==> src/rtl/tex_line_streamer_if.sv <==
// Bundles the character stream, the shared ROM port and the line-mapper lookup
// of tex_line_streamer; master is the streamer, slave is its environment.
interface tex_line_streamer_if #(
   parameter int NUM_CH = 2,
   parameter int WORD_W = 16,
   parameter int ADDR_W = 8,
   parameter int LINE_W = 6,
   parameter int LEN_W  = 8
);
   logic [NUM_CH*8-1:0]      char_o;
   logic [NUM_CH-1:0]        char_valid_o;
   logic [NUM_CH-1:0]        char_ready_i;
   logic [ADDR_W-1:0]        mem_addr_o;
   logic [WORD_W-1:0]        mem_dout_i;
   logic [LINE_W-1:0]        map_line_o;
   logic [NUM_CH*ADDR_W-1:0] map_base_i;
   logic [NUM_CH*LEN_W-1:0]  map_len_i;

   modport master (
      output char_o, char_valid_o, mem_addr_o, map_line_o,
      input  char_ready_i, mem_dout_i, map_base_i, map_len_i
   );

   modport slave (
      input  char_o, char_valid_o, mem_addr_o, map_line_o,
      output char_ready_i, mem_dout_i, map_base_i, map_len_i
   );
endinterface

==> src/rtl/tex_line_streamer.sv <==
// Streams the packed-ASCII strings of one line on NUM_CH paced byte channels,
// sharing a single synchronous ROM port through a round-robin fetch engine.
module tex_line_streamer #(
   parameter int NUM_CH = 2,
   parameter int WORD_W = 16,
   parameter int ADDR_W = 8,
   parameter int LINE_W = 6,
   parameter int LEN_W  = 8
) (
   input  logic              clk,
   input  logic              rst,
   input  logic [LINE_W-1:0] line_i,
   input  logic              start_i,
   input  logic              loop_i,
   input  logic [1:0]        rate_sel_i,
   output logic              busy_o,
   output logic              done_o,
   tex_line_streamer_if.master bus
);

   localparam int CPW   = WORD_W / 8;
   localparam int CNT_W = $clog2(CPW + 1);
   localparam int CH_W  = (NUM_CH > 1) ? $clog2(NUM_CH) : 1;

   localparam logic [1:0] S_IDLE = 2'd0;
   localparam logic [1:0] S_LOAD = 2'd1;
   localparam logic [1:0] S_RUN  = 2'd2;
   localparam logic [1:0] S_DONE = 2'd3;

   localparam logic F_IDLE = 1'b0;
   localparam logic F_WAIT = 1'b1;

   logic [1:0]        state_q;
   logic              fstate_q;
   logic [LINE_W-1:0] line_q;
   logic              loop_q;
   logic              reload_q;
   logic [1:0]        rate_q;
   logic [15:0]       tick_cnt_q;
   logic [CH_W-1:0]   rr_q;
   logic [CH_W-1:0]   fch_q;

   logic [ADDR_W-1:0] base_q  [NUM_CH];
   logic [ADDR_W-1:0] widx_q  [NUM_CH];
   logic [LEN_W-1:0]  rem_q   [NUM_CH];
   logic [CNT_W-1:0]  cnt_q   [NUM_CH];
   logic [WORD_W-1:0] buf_q   [NUM_CH];
   logic [7:0]        char_q  [NUM_CH];
   logic [NUM_CH-1:0] valid_q;

   logic              run;
   logic              tick;
   logic              grant;
   logic [CH_W-1:0]   grant_ch;
   logic              all_finished;
   logic [NUM_CH-1:0] finished;
   logic [NUM_CH-1:0] req;
   logic [NUM_CH-1:0] nul_hit;
   logic [NUM_CH-1:0] load_ch;
   logic [NUM_CH-1:0] xfer;
   logic [NUM_CH-1:0] capture;

   assign run    = (state_q == S_RUN);
   assign busy_o = (state_q != S_IDLE);
   assign done_o = (state_q == S_DONE);

   // On a first start the mapper must see the incoming line during LOAD;
   // on a loop restart it keeps seeing the latched one.
   assign bus.map_line_o   = (state_q == S_LOAD && !reload_q) ? line_i : line_q;
   assign bus.char_valid_o = valid_q;

   always_comb begin
      // NOTE: every always_comb output gets a default first so no path can infer a latch.
      bus.char_o = '0;
      for (int c = 0; c < NUM_CH; c++) begin
         bus.char_o[c*8 +: 8] = char_q[c];
      end
   end

   always_comb begin
      tick = 1'b1;
      case (rate_q)
         2'd0:    tick = 1'b1;
         2'd1:    tick = (tick_cnt_q[3:0] == '0);
         2'd2:    tick = (tick_cnt_q[7:0] == '0);
         default: tick = (tick_cnt_q == '0);
      endcase
   end

   // A channel needs a word when it still owes characters and its buffer is
   // drained; a NUL at the buffer head retires it without waiting for a tick.
   always_comb begin
      finished = '0;
      req      = '0;
      nul_hit  = '0;
      load_ch  = '0;
      xfer     = '0;
      capture  = '0;
      for (int c = 0; c < NUM_CH; c++) begin
         finished[c] = (rem_q[c] == '0);
         req[c]      = run && !finished[c] && (cnt_q[c] == '0);
         nul_hit[c]  = run && !finished[c] && (cnt_q[c] != '0) &&
                       (buf_q[c][WORD_W-1 -: 8] == 8'h00);
         xfer[c]     = valid_q[c] && bus.char_ready_i[c];
         load_ch[c]  = run && tick && !finished[c] && (cnt_q[c] != '0) &&
                       !nul_hit[c] && (!valid_q[c] || bus.char_ready_i[c]);
         capture[c]  = (fstate_q == F_WAIT) && (fch_q == CH_W'(c));
      end
   end

   assign all_finished = (&finished) && !(|valid_q) && (fstate_q == F_IDLE);

   always_comb begin
      int idx;
      idx      = 0;
      grant    = 1'b0;
      grant_ch = '0;
      if (fstate_q == F_IDLE) begin
         for (int k = 0; k < NUM_CH; k++) begin
            idx = int'(rr_q) + k;
            if (idx >= NUM_CH) idx = idx - NUM_CH;
            if (!grant && req[idx]) begin
               grant    = 1'b1;
               grant_ch = CH_W'(idx);
            end
         end
      end
   end

   assign bus.mem_addr_o = grant ? (base_q[grant_ch] + widx_q[grant_ch]) : '0;

   // Main sequencer, fetch engine and pacing counter.
   always_ff @(posedge clk) begin
      // NOTE: sequential state uses non-blocking assignments so every flop samples pre-edge values.
      if (rst) begin
         state_q    <= S_IDLE;
         fstate_q   <= F_IDLE;
         line_q     <= '0;
         loop_q     <= 1'b0;
         reload_q   <= 1'b0;
         rate_q     <= '0;
         tick_cnt_q <= '0;
         rr_q       <= '0;
         fch_q      <= '0;
      end else begin
         tick_cnt_q <= tick_cnt_q + 16'd1;
         case (state_q)
            S_IDLE: begin
               if (start_i) begin
                  state_q  <= S_LOAD;
                  reload_q <= 1'b0;
               end
            end
            S_LOAD: begin
               if (!reload_q) begin
                  line_q <= line_i;
                  loop_q <= loop_i;
                  rate_q <= rate_sel_i;
               end
               tick_cnt_q <= '0;
               rr_q       <= '0;
               fstate_q   <= F_IDLE;
               state_q    <= S_RUN;
            end
            S_RUN: begin
               if (fstate_q == F_WAIT) begin
                  fstate_q <= F_IDLE;
               end else if (grant) begin
                  fstate_q <= F_WAIT;
                  fch_q    <= grant_ch;
                  rr_q     <= (grant_ch == CH_W'(NUM_CH - 1)) ? '0 : grant_ch + CH_W'(1);
               end
               if (all_finished) state_q <= S_DONE;
            end
            default: begin
               state_q  <= loop_q ? S_LOAD : S_IDLE;
               reload_q <= loop_q;
            end
         endcase
      end
   end

   // Per-channel bookkeeping and output registers.
   always_ff @(posedge clk) begin
      if (rst) begin
         for (int c = 0; c < NUM_CH; c++) begin
            base_q[c] <= '0;
            widx_q[c] <= '0;
            rem_q[c]  <= '0;
            cnt_q[c]  <= '0;
            char_q[c] <= '0;
         end
         valid_q <= '0;
      end else if (state_q == S_LOAD) begin
         for (int c = 0; c < NUM_CH; c++) begin
            base_q[c] <= bus.map_base_i[c*ADDR_W +: ADDR_W];
            rem_q[c]  <= bus.map_len_i[c*LEN_W +: LEN_W];
            widx_q[c] <= '0;
            cnt_q[c]  <= '0;
            char_q[c] <= '0;
         end
         valid_q <= '0;
      end else begin
         for (int c = 0; c < NUM_CH; c++) begin
            if (capture[c]) begin
               cnt_q[c]  <= CNT_W'(CPW);
               widx_q[c] <= widx_q[c] + ADDR_W'(1);
            end
            if (nul_hit[c]) begin
               rem_q[c] <= '0;
               cnt_q[c] <= '0;
            end else if (load_ch[c]) begin
               char_q[c]  <= buf_q[c][WORD_W-1 -: 8];
               valid_q[c] <= 1'b1;
               rem_q[c]   <= rem_q[c] - LEN_W'(1);
               // Characters past len in the last word are dropped here.
               cnt_q[c]   <= (rem_q[c] == LEN_W'(1)) ? '0 : cnt_q[c] - CNT_W'(1);
            end
            if (!load_ch[c] && xfer[c]) begin
               valid_q[c] <= 1'b0;
               char_q[c]  <= '0;
            end
         end
      end
   end

   // NOTE: word buffer contents are not reset; cnt_q gates every use, so only the count needs clearing.
   always_ff @(posedge clk) begin
      for (int c = 0; c < NUM_CH; c++) begin
         if (capture[c]) begin
            buf_q[c] <= bus.mem_dout_i;
         end else if (load_ch[c]) begin
            buf_q[c] <= buf_q[c] << 8;
         end
      end
   end

endmodule

==> src/flat_wrapper.sv <==
// flat-port wrapper written by rule: the top's interface ports become plain ports
module tex_line_streamer_flat 
#(
   parameter int NUM_CH = 2,
   parameter int WORD_W = 16,
   parameter int ADDR_W = 8,
   parameter int LINE_W = 6,
   parameter int LEN_W  = 8
)
  (clk, rst, line_i, start_i, loop_i, rate_sel_i, busy_o, done_o, bus_char_o, bus_char_valid_o, bus_mem_addr_o, bus_map_line_o, bus_char_ready_i, bus_mem_dout_i, bus_map_base_i, bus_map_len_i);
  tex_line_streamer_if #(.NUM_CH(NUM_CH), .WORD_W(WORD_W), .ADDR_W(ADDR_W), .LINE_W(LINE_W), .LEN_W(LEN_W)) bus_i ();
  input  logic clk;
  input  logic rst;
  input  logic [LINE_W-1:0] line_i;
  input  logic start_i;
  input  logic loop_i;
  input  logic [1:0] rate_sel_i;
  output logic busy_o;
  output logic done_o;
  output wire logic [$bits(bus_i.char_o)-1:0] bus_char_o;
  output wire logic [$bits(bus_i.char_valid_o)-1:0] bus_char_valid_o;
  output wire logic [$bits(bus_i.mem_addr_o)-1:0] bus_mem_addr_o;
  output wire logic [$bits(bus_i.map_line_o)-1:0] bus_map_line_o;
  input wire logic [$bits(bus_i.char_ready_i)-1:0] bus_char_ready_i;
  input wire logic [$bits(bus_i.mem_dout_i)-1:0] bus_mem_dout_i;
  input wire logic [$bits(bus_i.map_base_i)-1:0] bus_map_base_i;
  input wire logic [$bits(bus_i.map_len_i)-1:0] bus_map_len_i;
  assign bus_char_o = bus_i.char_o;
  assign bus_char_valid_o = bus_i.char_valid_o;
  assign bus_mem_addr_o = bus_i.mem_addr_o;
  assign bus_map_line_o = bus_i.map_line_o;
  assign bus_i.char_ready_i = bus_char_ready_i;
  assign bus_i.mem_dout_i = bus_mem_dout_i;
  assign bus_i.map_base_i = bus_map_base_i;
  assign bus_i.map_len_i = bus_map_len_i;
  tex_line_streamer #(.NUM_CH(NUM_CH), .WORD_W(WORD_W), .ADDR_W(ADDR_W), .LINE_W(LINE_W), .LEN_W(LEN_W)) u_core (.clk(clk), .rst(rst), .line_i(line_i), .start_i(start_i), .loop_i(loop_i), .rate_sel_i(rate_sel_i), .busy_o(busy_o), .done_o(done_o), .bus(bus_i));
endmodule
==> config.mk <==
export PLATFORM = ihp-sg13g2
export DESIGN_NAME = tex_line_streamer_flat
export DESIGN_NICKNAME = d
export VERILOG_FILES = /design/src/rtl/tex_line_streamer_if.sv /design/src/rtl/tex_line_streamer.sv /design/src/flat_wrapper.sv
export SDC_FILE = /design/constraint.sdc
export NUM_CORES = 1
export LEC_CHECK = 0
export ABC_AREA = 0
export BUFFER_PORTS_ARGS = -buffer_cell sg13g2_buf_2
export CAP_MARGIN = 20
export CORE_AREA = 24 24 175 178
export DETAILED_ROUTE_END_ITERATION = 10
export DIE_AREA = 0 0 199 202
export PLACE_DENSITY = 0.82
export SLEW_MARGIN = 10
export SYNTH_ARGS = -nofsm -noshare
export SYNTH_HDL_FRONTEND = slang
export SYNTH_SLANG_ARGS = --single-unit
==> constraint.sdc <==
create_clock -name clk -period 2.55 [get_ports clk]
set_input_delay 0.765 -clock clk [delete_from_list [all_inputs] [get_ports clk]]
set_output_delay 0.765 -clock clk [all_outputs]
set_load 0.03 [all_outputs]
==> results.txt, run 1 <==
The flow ran to the end, but the final reports show violations. The final reports fail on fanout limit, setup timing. For the via count of the first global-routing pass, the log shows 6,155. The analysis attributes to cell leakage a power of 0.500 uW. The number of max-fanout violations in the final report was 1; the relative slew slack was 0.842. In this design, the stage delay of the slowest critical-path cell is 0.21 ns. The number of pins exceeding their max-slew limit in the final report was 0. For this run, the top clock speed supported by timing is 389 MHz. Detailed placement finished with a half-perimeter wire length of 19.0 mm. The sequential-to-total area share from yosys stat is 0.493, and the first-pass GRT wire length is 39.7 mm.

The tools report the number of warnings issued by yosys as 1. The total congestion overflow was 0; the number of iterations in the first detailed-routing pass was 4. The synthesized design contains 133 register bits.

The number of cells traversed by the worst hold path came out at 2. The cell type group with the largest total delay on the critical path was simple AND/OR/NAND/NOR gates. In the synthesized netlist, the number of instances is 805. At the worst endpoint, the arrival time is 1.81 ns.

In this run the critical register-to-register path is launched from u_core.tick_cnt_q[0]$_SDFF_PP0_. The transition time at the pin with the least slew margin came out at 0.396 ns. The total negative setup slack is -0.0309 ns, and the quantity of hold-fixing buffers added after cts is 0. The number of cells on the worst reg-to-reg path is 7. Total global routing track utilization: 0.0837. The endpoint identified for the worst register-to-register timing path is u_core.rem_q[0][5]$_DFFE_PP_.

Number of DRC violations after detailed-routing iteration 0: 298. After detailed routing, the number of remaining DRC violations is 0. The tools report the clock root buffer as sg13g2_buf_8. The synthesized area per cell is 16.4 um2, and the minimum clock period after layout is 2.57 ns.

Max-cap violations in this run came to 0. From bottom edge to top edge, the die measures 202 um. The tightest min-delay check is of the register to register type.

In this run the core area contains 40 standard-cell rows. Entering global routing, the biggest net connects 17 pins. Data on the critical path is required at its endpoint by 1.79 ns. The initial core utilization is 0.580, and the layout overhead on the synthesized area is 25.8%.

Dividing the detail-routed via count by the number of cells gives 5.58. Buffers inserted during clock tree synthesis total 49. In the synthesized netlist the dominant register cell turns out to be sg13g2_dfrbpq_1. Setup violations remaining at the end of the flow were counted as 2.

The mean routed wirelength per cell works out to 23.1 um. Between clock sinks in the finished design, the worst skew comes to 0.00571 ns. The antenna diode count was 0. The start-to-end type of the worst setup path was register to output pin. The finished cells cover 16,600 um2.

96 I/O pins were placed. Critical path launch point type: a register. The worst IR drop on VDD is 0.0128 V, and the final-stage net count is 1,158.

Of all nets on the critical path, the largest fanout is 7. The congestion estimate from routability-driven global placement came to 0.528. Setup repair after global routing could not meet its margin everywhere. The tools report the post-synth design cell area as 13,200 um2.

The count of nets left with antenna violations once routing finished came out at 0. The total number of tap cells was 0. The run gives -0.0212 ns as the worst path setup slack after routing. The final hold violation count is 0, and the worst-skew pair later-pin latency is 0.37 ns. The initial antenna violation count is 0. The most frequent standard cell in the layout excluding fill and tap cells was sg13g2_tiehi. Number of H-tree levels: 5.

Traced cell by cell, the critical path runs through nand2b_2 > or4_1 > a221oi_1 > buf_2 > buf_8 > and3_1 > o21ai_1 > a221oi_1 > buf_2. Counting along the longest clock path gives a buffer depth of 3. The tools report the fill cell total of the finished layout as 992.

The post-placement cell area is 14,800 um2. The worst hold path begins at u_core.buf_q[1][3]$_SDFFE_PP0P_. The fraction of final layout cells with drive strength greater than 1 was 0.154. The critical path capture point type is an output pin. In this run the register-to-register setup slack is 0.57 ns. The die is 199 um wide.

Synthesis instantiated 34 different standard cells from the library. After clock tree synthesis, the clock-pin slew on the worst setup and hold paths is 0.02 ns. After the flow finishes, the layout carries non-filler instances totaling 1,099.

In the layout the commonest cells are 133 x sg13g2_tiehi, 131 x sg13g2_nand2_1, 129 x sg13g2_dfrbpq_1. The run gives 133 as the count of clock tree sinks. The run gives 6,134 as the number of vias in the routed layout. Dividing total power by cell area gives a power density of 398 nW/um2. For the die area, the log shows 40,200 um2. Sink of the worst hold path: u_core.buf_q[1][3]$_SDFFE_PP0P_. For this block, the routed nets add up to 25.4 mm of wire. After detailed placement, the design holds a cell count of 1,026.

TritonCTS built the clock tree. The first element of the critical path is u_core.state_q[0]$_SDFFE_PP0P_. The master of the slowest instance on the critical path is sg13g2_dfrbpq_1.

After floorplanning, the core was sized to cover 22,800 um2. The final period utilization is 1.01. Number of buffers inserted by port buffering: 95. The critical path contains buffers and inverters numbering 3 combined.
==> Yosys cell counts, types with 2 or more instances <==
cell	number	share of area
sg13g2_a21oi_1	43	0.030
sg13g2_mux2_1	54	0.074
sg13g2_and3_1	3	0.0029
sg13g2_and4_1	4	0.0044
sg13g2_nor3_1	18	0.012
sg13g2_xnor2_1	29	0.032
sg13g2_nand2_1	132	0.072
sg13g2_or3_1	2	0.0019
sg13g2_buf_2	9	0.0062
sg13g2_dfrbpq_1	133	0.49
sg13g2_nand4_1	7	0.0058
sg13g2_nand3b_1	3	0.0029
sg13g2_nor2b_1	22	0.015
sg13g2_or4_1	3	0.0033
sg13g2_xor2_1	27	0.030
sg13g2_buf_4	6	0.0066
sg13g2_a221oi_1	13	0.014
sg13g2_buf_8	6	0.011
sg13g2_and2_1	10	0.0069
sg13g2_nor2_1	74	0.041
sg13g2_nor4_1	11	0.0091
sg13g2_a22oi_1	19	0.016
sg13g2_nand3_1	14	0.0096
sg13g2_nor4_2	3	0.0049
sg13g2_o21ai_1	52	0.036
sg13g2_inv_1	44	0.018
sg13g2_a21o_1	10	0.0096
sg13g2_nand2b_1	6	0.0041
sg13g2_or2_1	8	0.0055
sg13g2_buf_1	36	0.020
==> through the flow <==
step / setup WS, ns / hold slack (ns) / total power [uW] / utilization
5_1_grt: -0.123 / 0.303 / 6840 / 0.730
4_1_cts: -0.00226 / 0.293 / 6620 / 0.725
3_5_place_dp: 0.147 / 0.285 / 3960 / 0.652
6_report: -0.0212 / 0.293 / 6620 / 0.730
3_3_place_gp: 0.178 / 0.282 / 3940 / 0.652
2_1_floorplan: 0.326 / 0.272 / 3790 / -
==> cell families after synthesis <==
family | share of synthesized area
mux | 0.0741
simple gates | 0.204
compound gates | 0.106
other cells | 0.000549
buf+inv | 0.0613
flops | 0.493
xor+xnor | 0.0615
==> registers in the layout (all words and copies together) (netlist names) <==
register                 flops
u_core.rate_q                2
u_core.line_q                6
u_core.reload_q              1
u_core.tick_cnt_q           16
u_core.widx_q               16
u_core.state_q               2
u_core.fch_q                 1
u_core.bus.char_valid_o      2
u_core.base_q               16
u_core.loop_q                1
u_core.rem_q                16
u_core.fstate_q              1
u_core.rr_q                  1
u_core.cnt_q                 4
u_core.char_q               16
u_core.buf_q                32
==> worst max-delay path by stage <==
stage                     slack [ns]  depth (start not counted)           endpoint
after floorplan                 0.33                          8  bus_mem_addr_o[7]
after global placement          0.18                          8  bus_mem_addr_o[7]
after detailed placement        0.15                          8  bus_mem_addr_o[7]
after CTS                     -0.002                          9  bus_mem_addr_o[7]
after global routing           -0.12                          9  bus_mem_addr_o[7]
final                          -0.02                          9  bus_mem_addr_o[7]
==> per-layer routing <==
metal,routed length (um),track usage,up-vias
Metal5,0,0,-
Metal4,779,0,0
Metal3,10700,0.130,173
Metal2,13900,0.212,2696
Metal1,-,-,3265
==> timing repair <==
item | in CTS | in global routing
pin swaps | 6 | 8
resized for setup | 10 | 12
setup endpoints to repair | 7 | 8
setup buffers | 11 | 8
==> power breakdown <==
group / switching, uW / internal (uW)
clock network: 770 / 1860
registers: 136 / 3230
logic: 316 / 304
total: 1220 / 5390
==> tightest hold or removal path: cells and delay by family, from the launching register on <==
family             cells  cell delay (ns)
AOI/OAI and AO/OA      1             0.05
DFF                    1             0.17
and+or+nand+nor        1             0.04
==> cell type report <==
| type | count | area, um2 | share of cell area |
|---|---|---|---|
| flip-flops and latches | 133 | 6520 | 0.392 |
| multi-input cells | 570 | 5940 | 0.357 |
| clock buffers | 49 | 1500 | 0.0904 |
| repair buffers | 165 | 1440 | 0.0865 |
| tie cells | 133 | 965 | 0.0580 |
| inverters | 44 | 240 | 0.0144 |
| clock inverters | 5 | 27.2 | 0.00164 |
(Power assumes the default switching activity.)
==> run 2: changes to the inputs <==
--- a/config.mk
+++ b/config.mk
@@ -8,10 +8,9 @@
 export ABC_AREA = 0
 export BUFFER_PORTS_ARGS = -buffer_cell sg13g2_buf_2
 export CAP_MARGIN = 20
-export CORE_AREA = 24 24 175 178
+export CORE_AREA = 24 24 255 258
 export DETAILED_ROUTE_END_ITERATION = 10
-export DIE_AREA = 0 0 199 202
-export PLACE_DENSITY = 0.82
+export DIE_AREA = 0 0 279 282
 export SLEW_MARGIN = 10
 export SYNTH_ARGS = -nofsm -noshare
 export SYNTH_HDL_FRONTEND = slang
==> results.txt, run 2 (synthesis gave the netlist of run 1 again) <==
The maximum clock frequency was 373 MHz; the worst IR drop on VDD was 0.00484 V. Initial core utilization: 0.248. The final hold violation count was 0; the remaining antenna violation count after routing was 0. The library cell used most frequently in the layout, excluding fill and tap cells, is sg13g2_tiehi. The total negative setup slack is -0.298 ns, and the worst slack at placement is 0.149 ns.

The relative slew slack is 0.826, and the cell leakage power is 2.38 uW. The number of max-fanout violations in the final report was 1. The total clock buffers created by CTS was 49. Clock-pin slew was measured on the worst setup and hold paths at 0.02 ns. The tools report the wire length on Metal2 as 15.5 mm.

The antenna diode count is 0, and the final period utilization is 1.05. Entering global routing, the biggest net connects 17 pins. Worst-case clock buffer depth: 3. The signal on the critical path passes through nor4_2 > a21oi_2 > a221oi_1 > buf_2 > buf_8 > mux2_2 > and2_1 > a221oi_1 > buf_2. The total length of routed Metal3 wires came out at 12.0 mm. The routed design has 28.2 mm of wire. For the final database, setup skew stands at 0.0168 ns.

Power spread over the standard cell area amounts to 400 nW/um2. For this floorplan the total number of well-tap instances is 0. The run finished, with violations left. The clock power share was 0.401; the count of clock tree sinks was 133.

Dividing the detail-routed wire length by the instance count gives 25.7 um. For the final-stage net count, the log shows 1,156. The die area was 78,700 um2; the worst-skew pair later-pin latency was 0.37 ns. For the pin with the worst max-slew slack, the measured transition is 0.436 ns. The fraction of final layout cells with drive strength greater than 1 was 0.157; the initial antenna violation count was 0. The wire length on Metal4 is 644 um, and the share of total power consumed by net switching is 0.189. The tools report the internal power component as 5390 uW. For the total global routing track utilization, the log shows 0.0472. The die span in y works out to 282 um. After detailed routing, the number of remaining DRC violations is 0.

After detailed placement, the design holds a cell count of 1,025. In this design, the stage delay of the slowest critical-path cell is 0.21 ns. The detailed router placed 6,063 vias in this run.

The number of top-level design ports is 96, and the number of pins exceeding their max-slew limit in the final report is 0. The region available for standard cell placement spans 53,200 um2. At the worst endpoint, the required time is 1.79 ns. The tools report the switching power summed over all nets as 1250 uW. The highest metal layer carrying signal wires in the routed design is Metal5. Grouping stages by cell kind, the critical path spends the most delay in compound AO/OA/AOI/OAI gates. The critical path launch point type is a register.

The count of endpoints failing setup in the final report is 4. Setup repair after global routing could not meet its margin everywhere. The tools report the first-pass GRT wire length as 42.6 mm.

The register with the most flip-flops in the layout has 32 of them. The tools report the final hold slack as 0.292 ns. The run gives 0.516 as the final RePlAce weighted congestion.

The tool flagged a number of max-cap violations equal to 0. TritonCTS built the clock tree. By startpoint and endpoint, the worst setup path is classified as register to output pin. The via count of the first global-routing pass is 6,231. The cell sitting at the root of the clock tree is a sg13g2_buf_8. Using the TritonRoute via totals, the vias-per-cell ratio works out to 5.53. The combinational cell fraction of total power was 0.092; the placed wire-length estimate was 21.9 mm. Leaving out fill and tap cells, the most frequent cells in the layout are 133 x sg13g2_tiehi, 131 x sg13g2_nand2_1, 125 x sg13g2_dfrbpq_1. The class of the tightest hold or removal check is register to register. The checks that failed: fanout limit, setup timing. The largest register by flop count is u_core.buf_q. The worst path setup slack after routing came out at -0.131 ns. In this run the worst path has a maximum fanout of 6.

Together, buffers and inverters on the worst path number 3. Once layout is done, the placed cells without fillers occupy 16,600 um2. Subtracting the final worst setup slack from the clock period gives 2.68 ns. Data arrives at the worst endpoint at 1.92 ns. The sequential cell fraction of total power is 0.507.

STA classifies the critical path endpoint as an output pin. The run gives 14,900 um2 as the post-placement cell area. The die span in x was 279 um; the number of H-tree levels was 5. The first detailed-routing pass ran for 5 iterations.

Relative to the synthesized area, the layout overhead comes to 25.8%. After the first detailed-routing iteration, the DRC count stood at 388. Master of the slowest instance on the critical path: sg13g2_nor4_2.

The floorplan has 61 rows. The logs give 0 for the total congestion overflow and 1,097 for the number of non-filler instances in the completed layout. Port buffering added 95 buffers.
run 2: path summary, 6_finish.rpt:
path                                                       from  slack (ns)  cells after the start                          endpoint
worst min-delay path            u_core.buf_q[1][6]$_SDFFE_PP0P_        0.29                      2   u_core.buf_q[1][6]$_SDFFE_PP0P_
worst max-delay path               u_core.rem_q[0][1]$_DFFE_PP_       -0.13                      9                 bus_mem_addr_o[7]
worst min register to register  u_core.buf_q[1][6]$_SDFFE_PP0P_        0.29                      2   u_core.buf_q[1][6]$_SDFFE_PP0P_
worst max register to register  u_core.tick_cnt_q[1]$_SDFF_PP0_        0.67                      8  u_core.buf_q[0][4]$_SDFFCE_PP0P_
run 2: area by class of cell:
cell class                      instances  area [um2]
Inverter                               44         240
Clock buffer                           49        1500
Sequential cell                       133        6530
Multi-Input combinational cell        570        5940
Tie cell                              133         965
Fill cell                            3502       36600
Clock inverter                          5        27.2
Timing Repair Buffer                  163        1430
run 2: worst min-delay path: stages, from the launching register on:
cell,delay [ns]
sg13g2_dfrbpq_1,0.17
sg13g2_nand2_1,0.04
sg13g2_o21ai_1,0.05
run 2: timing repair:
action,in CTS,in global routing
pin swaps,7,11
hold buffers,0,0
gates resized for setup,15,10
setup buffers,14,5
setup endpoints to repair,8,8
run 2: power groups by stage:
stage	logic, uW	clock network [uW]	registers, uW
floorplan	452	0	3330
global placement	577	0	3390
detailed placement	590	0	3390
CTS	608	2710	3370
global route	678	2820	3400
finish	611	2670	3370
run 2: stage by stage:
step	util	total power, uW
floorplan	-	3790
global placement	0.279	3960
detailed placement	0.279	3980
CTS	0.311	6690
global route	0.312	6900
finish	0.312	6650
run 2: routing by layer:
layer / up-vias / GRT usage
Metal4: 2 / 0.000484
Metal1: 3261 / -
Metal2: 2688 / 0.118
Metal3: 112 / 0.0747
Metal5: - / 0
==> run 3: changes to the inputs <==
==> constraint.sdc (replaced) <==
create_clock -name clk -period 2.55 [get_ports clk]
set_input_delay 0.765 -clock clk [delete_from_list [all_inputs] [get_ports clk]]
set_output_delay 0.765 -clock clk [all_outputs]
set_load 0.1 [all_outputs]
==> results.txt, run 3 (synthesis gave the netlist of run 1 again) <==
The run finished, with violations left. The checks that failed: fanout limit, setup timing. The final RePlAce weighted congestion was 0.515. The tools report the antenna diode count as 0.

The clock power share is 0.397, and the via count of the first global-routing pass is 6,204. The number of max-capacitance violations reported came out at 0. Signal routing reaches up to Metal4. For this block, wires on Metal2 add up to 15.2 mm. The run gives 0 as the total congestion overflow. The die is 279 um wide. After clock tree synthesis, the clock-pin slew on the worst setup and hold paths is 0.02 ns. Total negative setup slack: -1.16 ns. The initial antenna violation count is 0, and the layout overhead on the synthesized area is 27.3%.

In this run the worst path has a maximum fanout of 7. The most frequent standard cell in the layout excluding fill and tap cells is sg13g2_tiehi. Counting every sink on the clock net gives 133. The worst path needs 2.75 ns of the cycle, external delays included. In this run the remaining antenna-violating nets after routing total 0. The critical path in this run is classified as register to output pin. The initial core utilization was 0.248. The fraction of final layout cells with drive strength greater than 1 came out at 0.156. The min-delay analysis places its worst path in the category register to register. The flow inserted 0 tap cells. The floorplan has 61 rows.

After floorplanning, the core was sized to cover 53,200 um2. In this run, post-CTS hold repair placed 0 buffers. The worst path setup slack after routing is -0.201 ns.

The most critical setup path has its startpoint at u_core.rem_q[0][2]$_DFFE_PP_. For the final database, setup skew stands at 0.0112 ns. In the routed design, unresolved DRC markers number 0. The switching power summed over all nets was 1280 uW; the wire length on Metal4 was 586 um. The run gives 2.36 uW as the cell leakage power.

The relative slew slack is 0.833. The number of max-fanout violations in the final report was 1. The start point of the worst hold path is u_core.buf_q[1][2]$_SDFFE_PP0P_. The register with the most flip-flops in the layout has 32 of them. Dividing the detail-routed via count by the number of cells gives 5.46.

For flop-to-flop paths, the worst setup slack is 0.66 ns. The die is 282 um tall. Final period utilization: 1.08. The root buffer cell chosen for the clock tree is sg13g2_buf_8. The number of buffers inserted by port buffering was 95; the sum of routed wire length over all layers was 27.9 mm.

The logs give 96 for the number of top-level design ports and 1.79 ns for the critical path data required time. Power spread over the standard cell area amounts to 397 nW/um2. The tools report the final hold violation count as 0.

For this run, the top clock speed supported by timing is 364 MHz. At the worst endpoint, the arrival time is 1.99 ns. The total instance count after detailed placement was 1,024.

The internal power component was 5400 uW; the combinational cell fraction of total power was 0.099. Total clock buffers created by CTS: 49. The mean routed wirelength per cell was 25.5 um; the worst-skew pair later-pin latency was 0.37 ns. The share of total power consumed by net switching came out at 0.192.

Summing over every cut layer, the via total after detailed routing is 5,975. Across the VDD grid, the largest voltage drop is 0.00651 V. For the count of endpoints failing setup in the final report, the log shows 8. Critical path launch point type: a register. The routed design uses 12.1 mm of Metal3 wire. The number of non-filler instances in the completed layout was 1,095; the number of DRC violations after detailed-routing iteration 0 was 202. The critical path capture point type was an output pin. The transition time at the pin with the least slew margin was 0.419 ns. Once detailed placement completed, the half-perimeter wirelength came to 22.0 mm.

Entering global routing, the biggest net connects 17 pins. In the layout the commonest cells are 133 x sg13g2_tiehi, 132 x sg13g2_nand2_1, 129 x sg13g2_dfrbpq_1. The total global routing track utilization was 0.0472. The run gives 0.504 as the sequential cell fraction of total power.

TritonCTS built the clock tree. The H-tree generated during clock tree synthesis spans 5 levels. Counting along the longest clock path gives a buffer depth of 3. The layout has 3,525 filler cells.

The register with the most flip-flops in the final layout is u_core.buf_q. The number of cells traversed by the worst hold path is 2, and the die area is 78,700 um2. The logs give 42.7 mm for the first-pass GRT wire length and 0 for the number of pins exceeding their max-slew limit in the final report. The net count of the finished layout is 1,154. The number of cells on the worst reg-to-reg path was 8; the number of iterations in the first detailed-routing pass was 4. The startpoint identified for the worst register-to-register timing path is u_core.state_q[0]$_SDFFE_PP0P_. Setup repair after global routing could not meet its margin everywhere.
[run 3: worst max-delay path, stage by stage (launching register included)]
cell             delay (ns)
sg13g2_dfrbpq_2        0.18
sg13g2_nor4_2          0.21
sg13g2_a21oi_2         0.12
sg13g2_a221oi_1        0.18
sg13g2_buf_4           0.17
sg13g2_buf_1           0.11
sg13g2_buf_8           0.09
sg13g2_buf_8           0.07
sg13g2_buf_16          0.07
sg13g2_buf_1           0.07
sg13g2_mux2_1          0.16
sg13g2_nor2_2          0.08
sg13g2_buf_8           0.12
[run 3: per-stage QoR]
stage | util | hold WS (ns) | worst slack (ns) | total power (uW) | area [um2]
floorplan | - | 0.272 | -0.272 | 3830 | 14200
global placement | 0.281 | 0.284 | 0.0645 | 4000 | 15000
detailed placement | 0.281 | 0.287 | 0.0772 | 4030 | 15000
CTS | 0.315 | 0.295 | -0.254 | 6730 | 16800
global route | 0.316 | 0.307 | -0.417 | 6950 | 16800
finish | 0.316 | 0.290 | -0.201 | 6690 | 16800
[run 3: worst paths after layout]
kind | endpoint
worst max-delay path | bus_mem_addr_o[3]
worst min register to register | u_core.buf_q[1][2]$_SDFFE_PP0P_
worst max register to register | u_core.rem_q[1][0]$_DFFE_PP_
worst min-delay path | u_core.buf_q[1][2]$_SDFFE_PP0P_
[run 3: cell type report]
class	count	area, um2	share of cell area
Clock buffer	49	1500	0.0894
Tie cell	133	965	0.0573
Inverter	44	240	0.0142
Multi-Input combinational cell	570	5950	0.353
Sequential cell	133	6520	0.387
Timing Repair Buffer	161	1630	0.0968
Clock inverter	5	27.2	0.00162
[run 3: what timing repair did]
action,4_1_cts,5_1_grt
endpoints found under the setup margin,8,8
setup buffers,13,6
resized for setup,29,6
pin swaps,9,3
[run 3: layer usage]
metal   track usage  vias to the layer above
Metal5            0                        -
Metal4            0                        0
Metal3       0.0756                      107
Metal2        0.117                     2612
Metal1            -                     3256
[run 3: power by group through the flow]
stage,sequential [uW],clock (uW),combinational (uW)
floorplan,3340,0,493
CTS,3370,2700,661
global placement,3380,0,619
finish,3370,2660,662
detailed placement,3390,0,634
global route,3390,2820,735
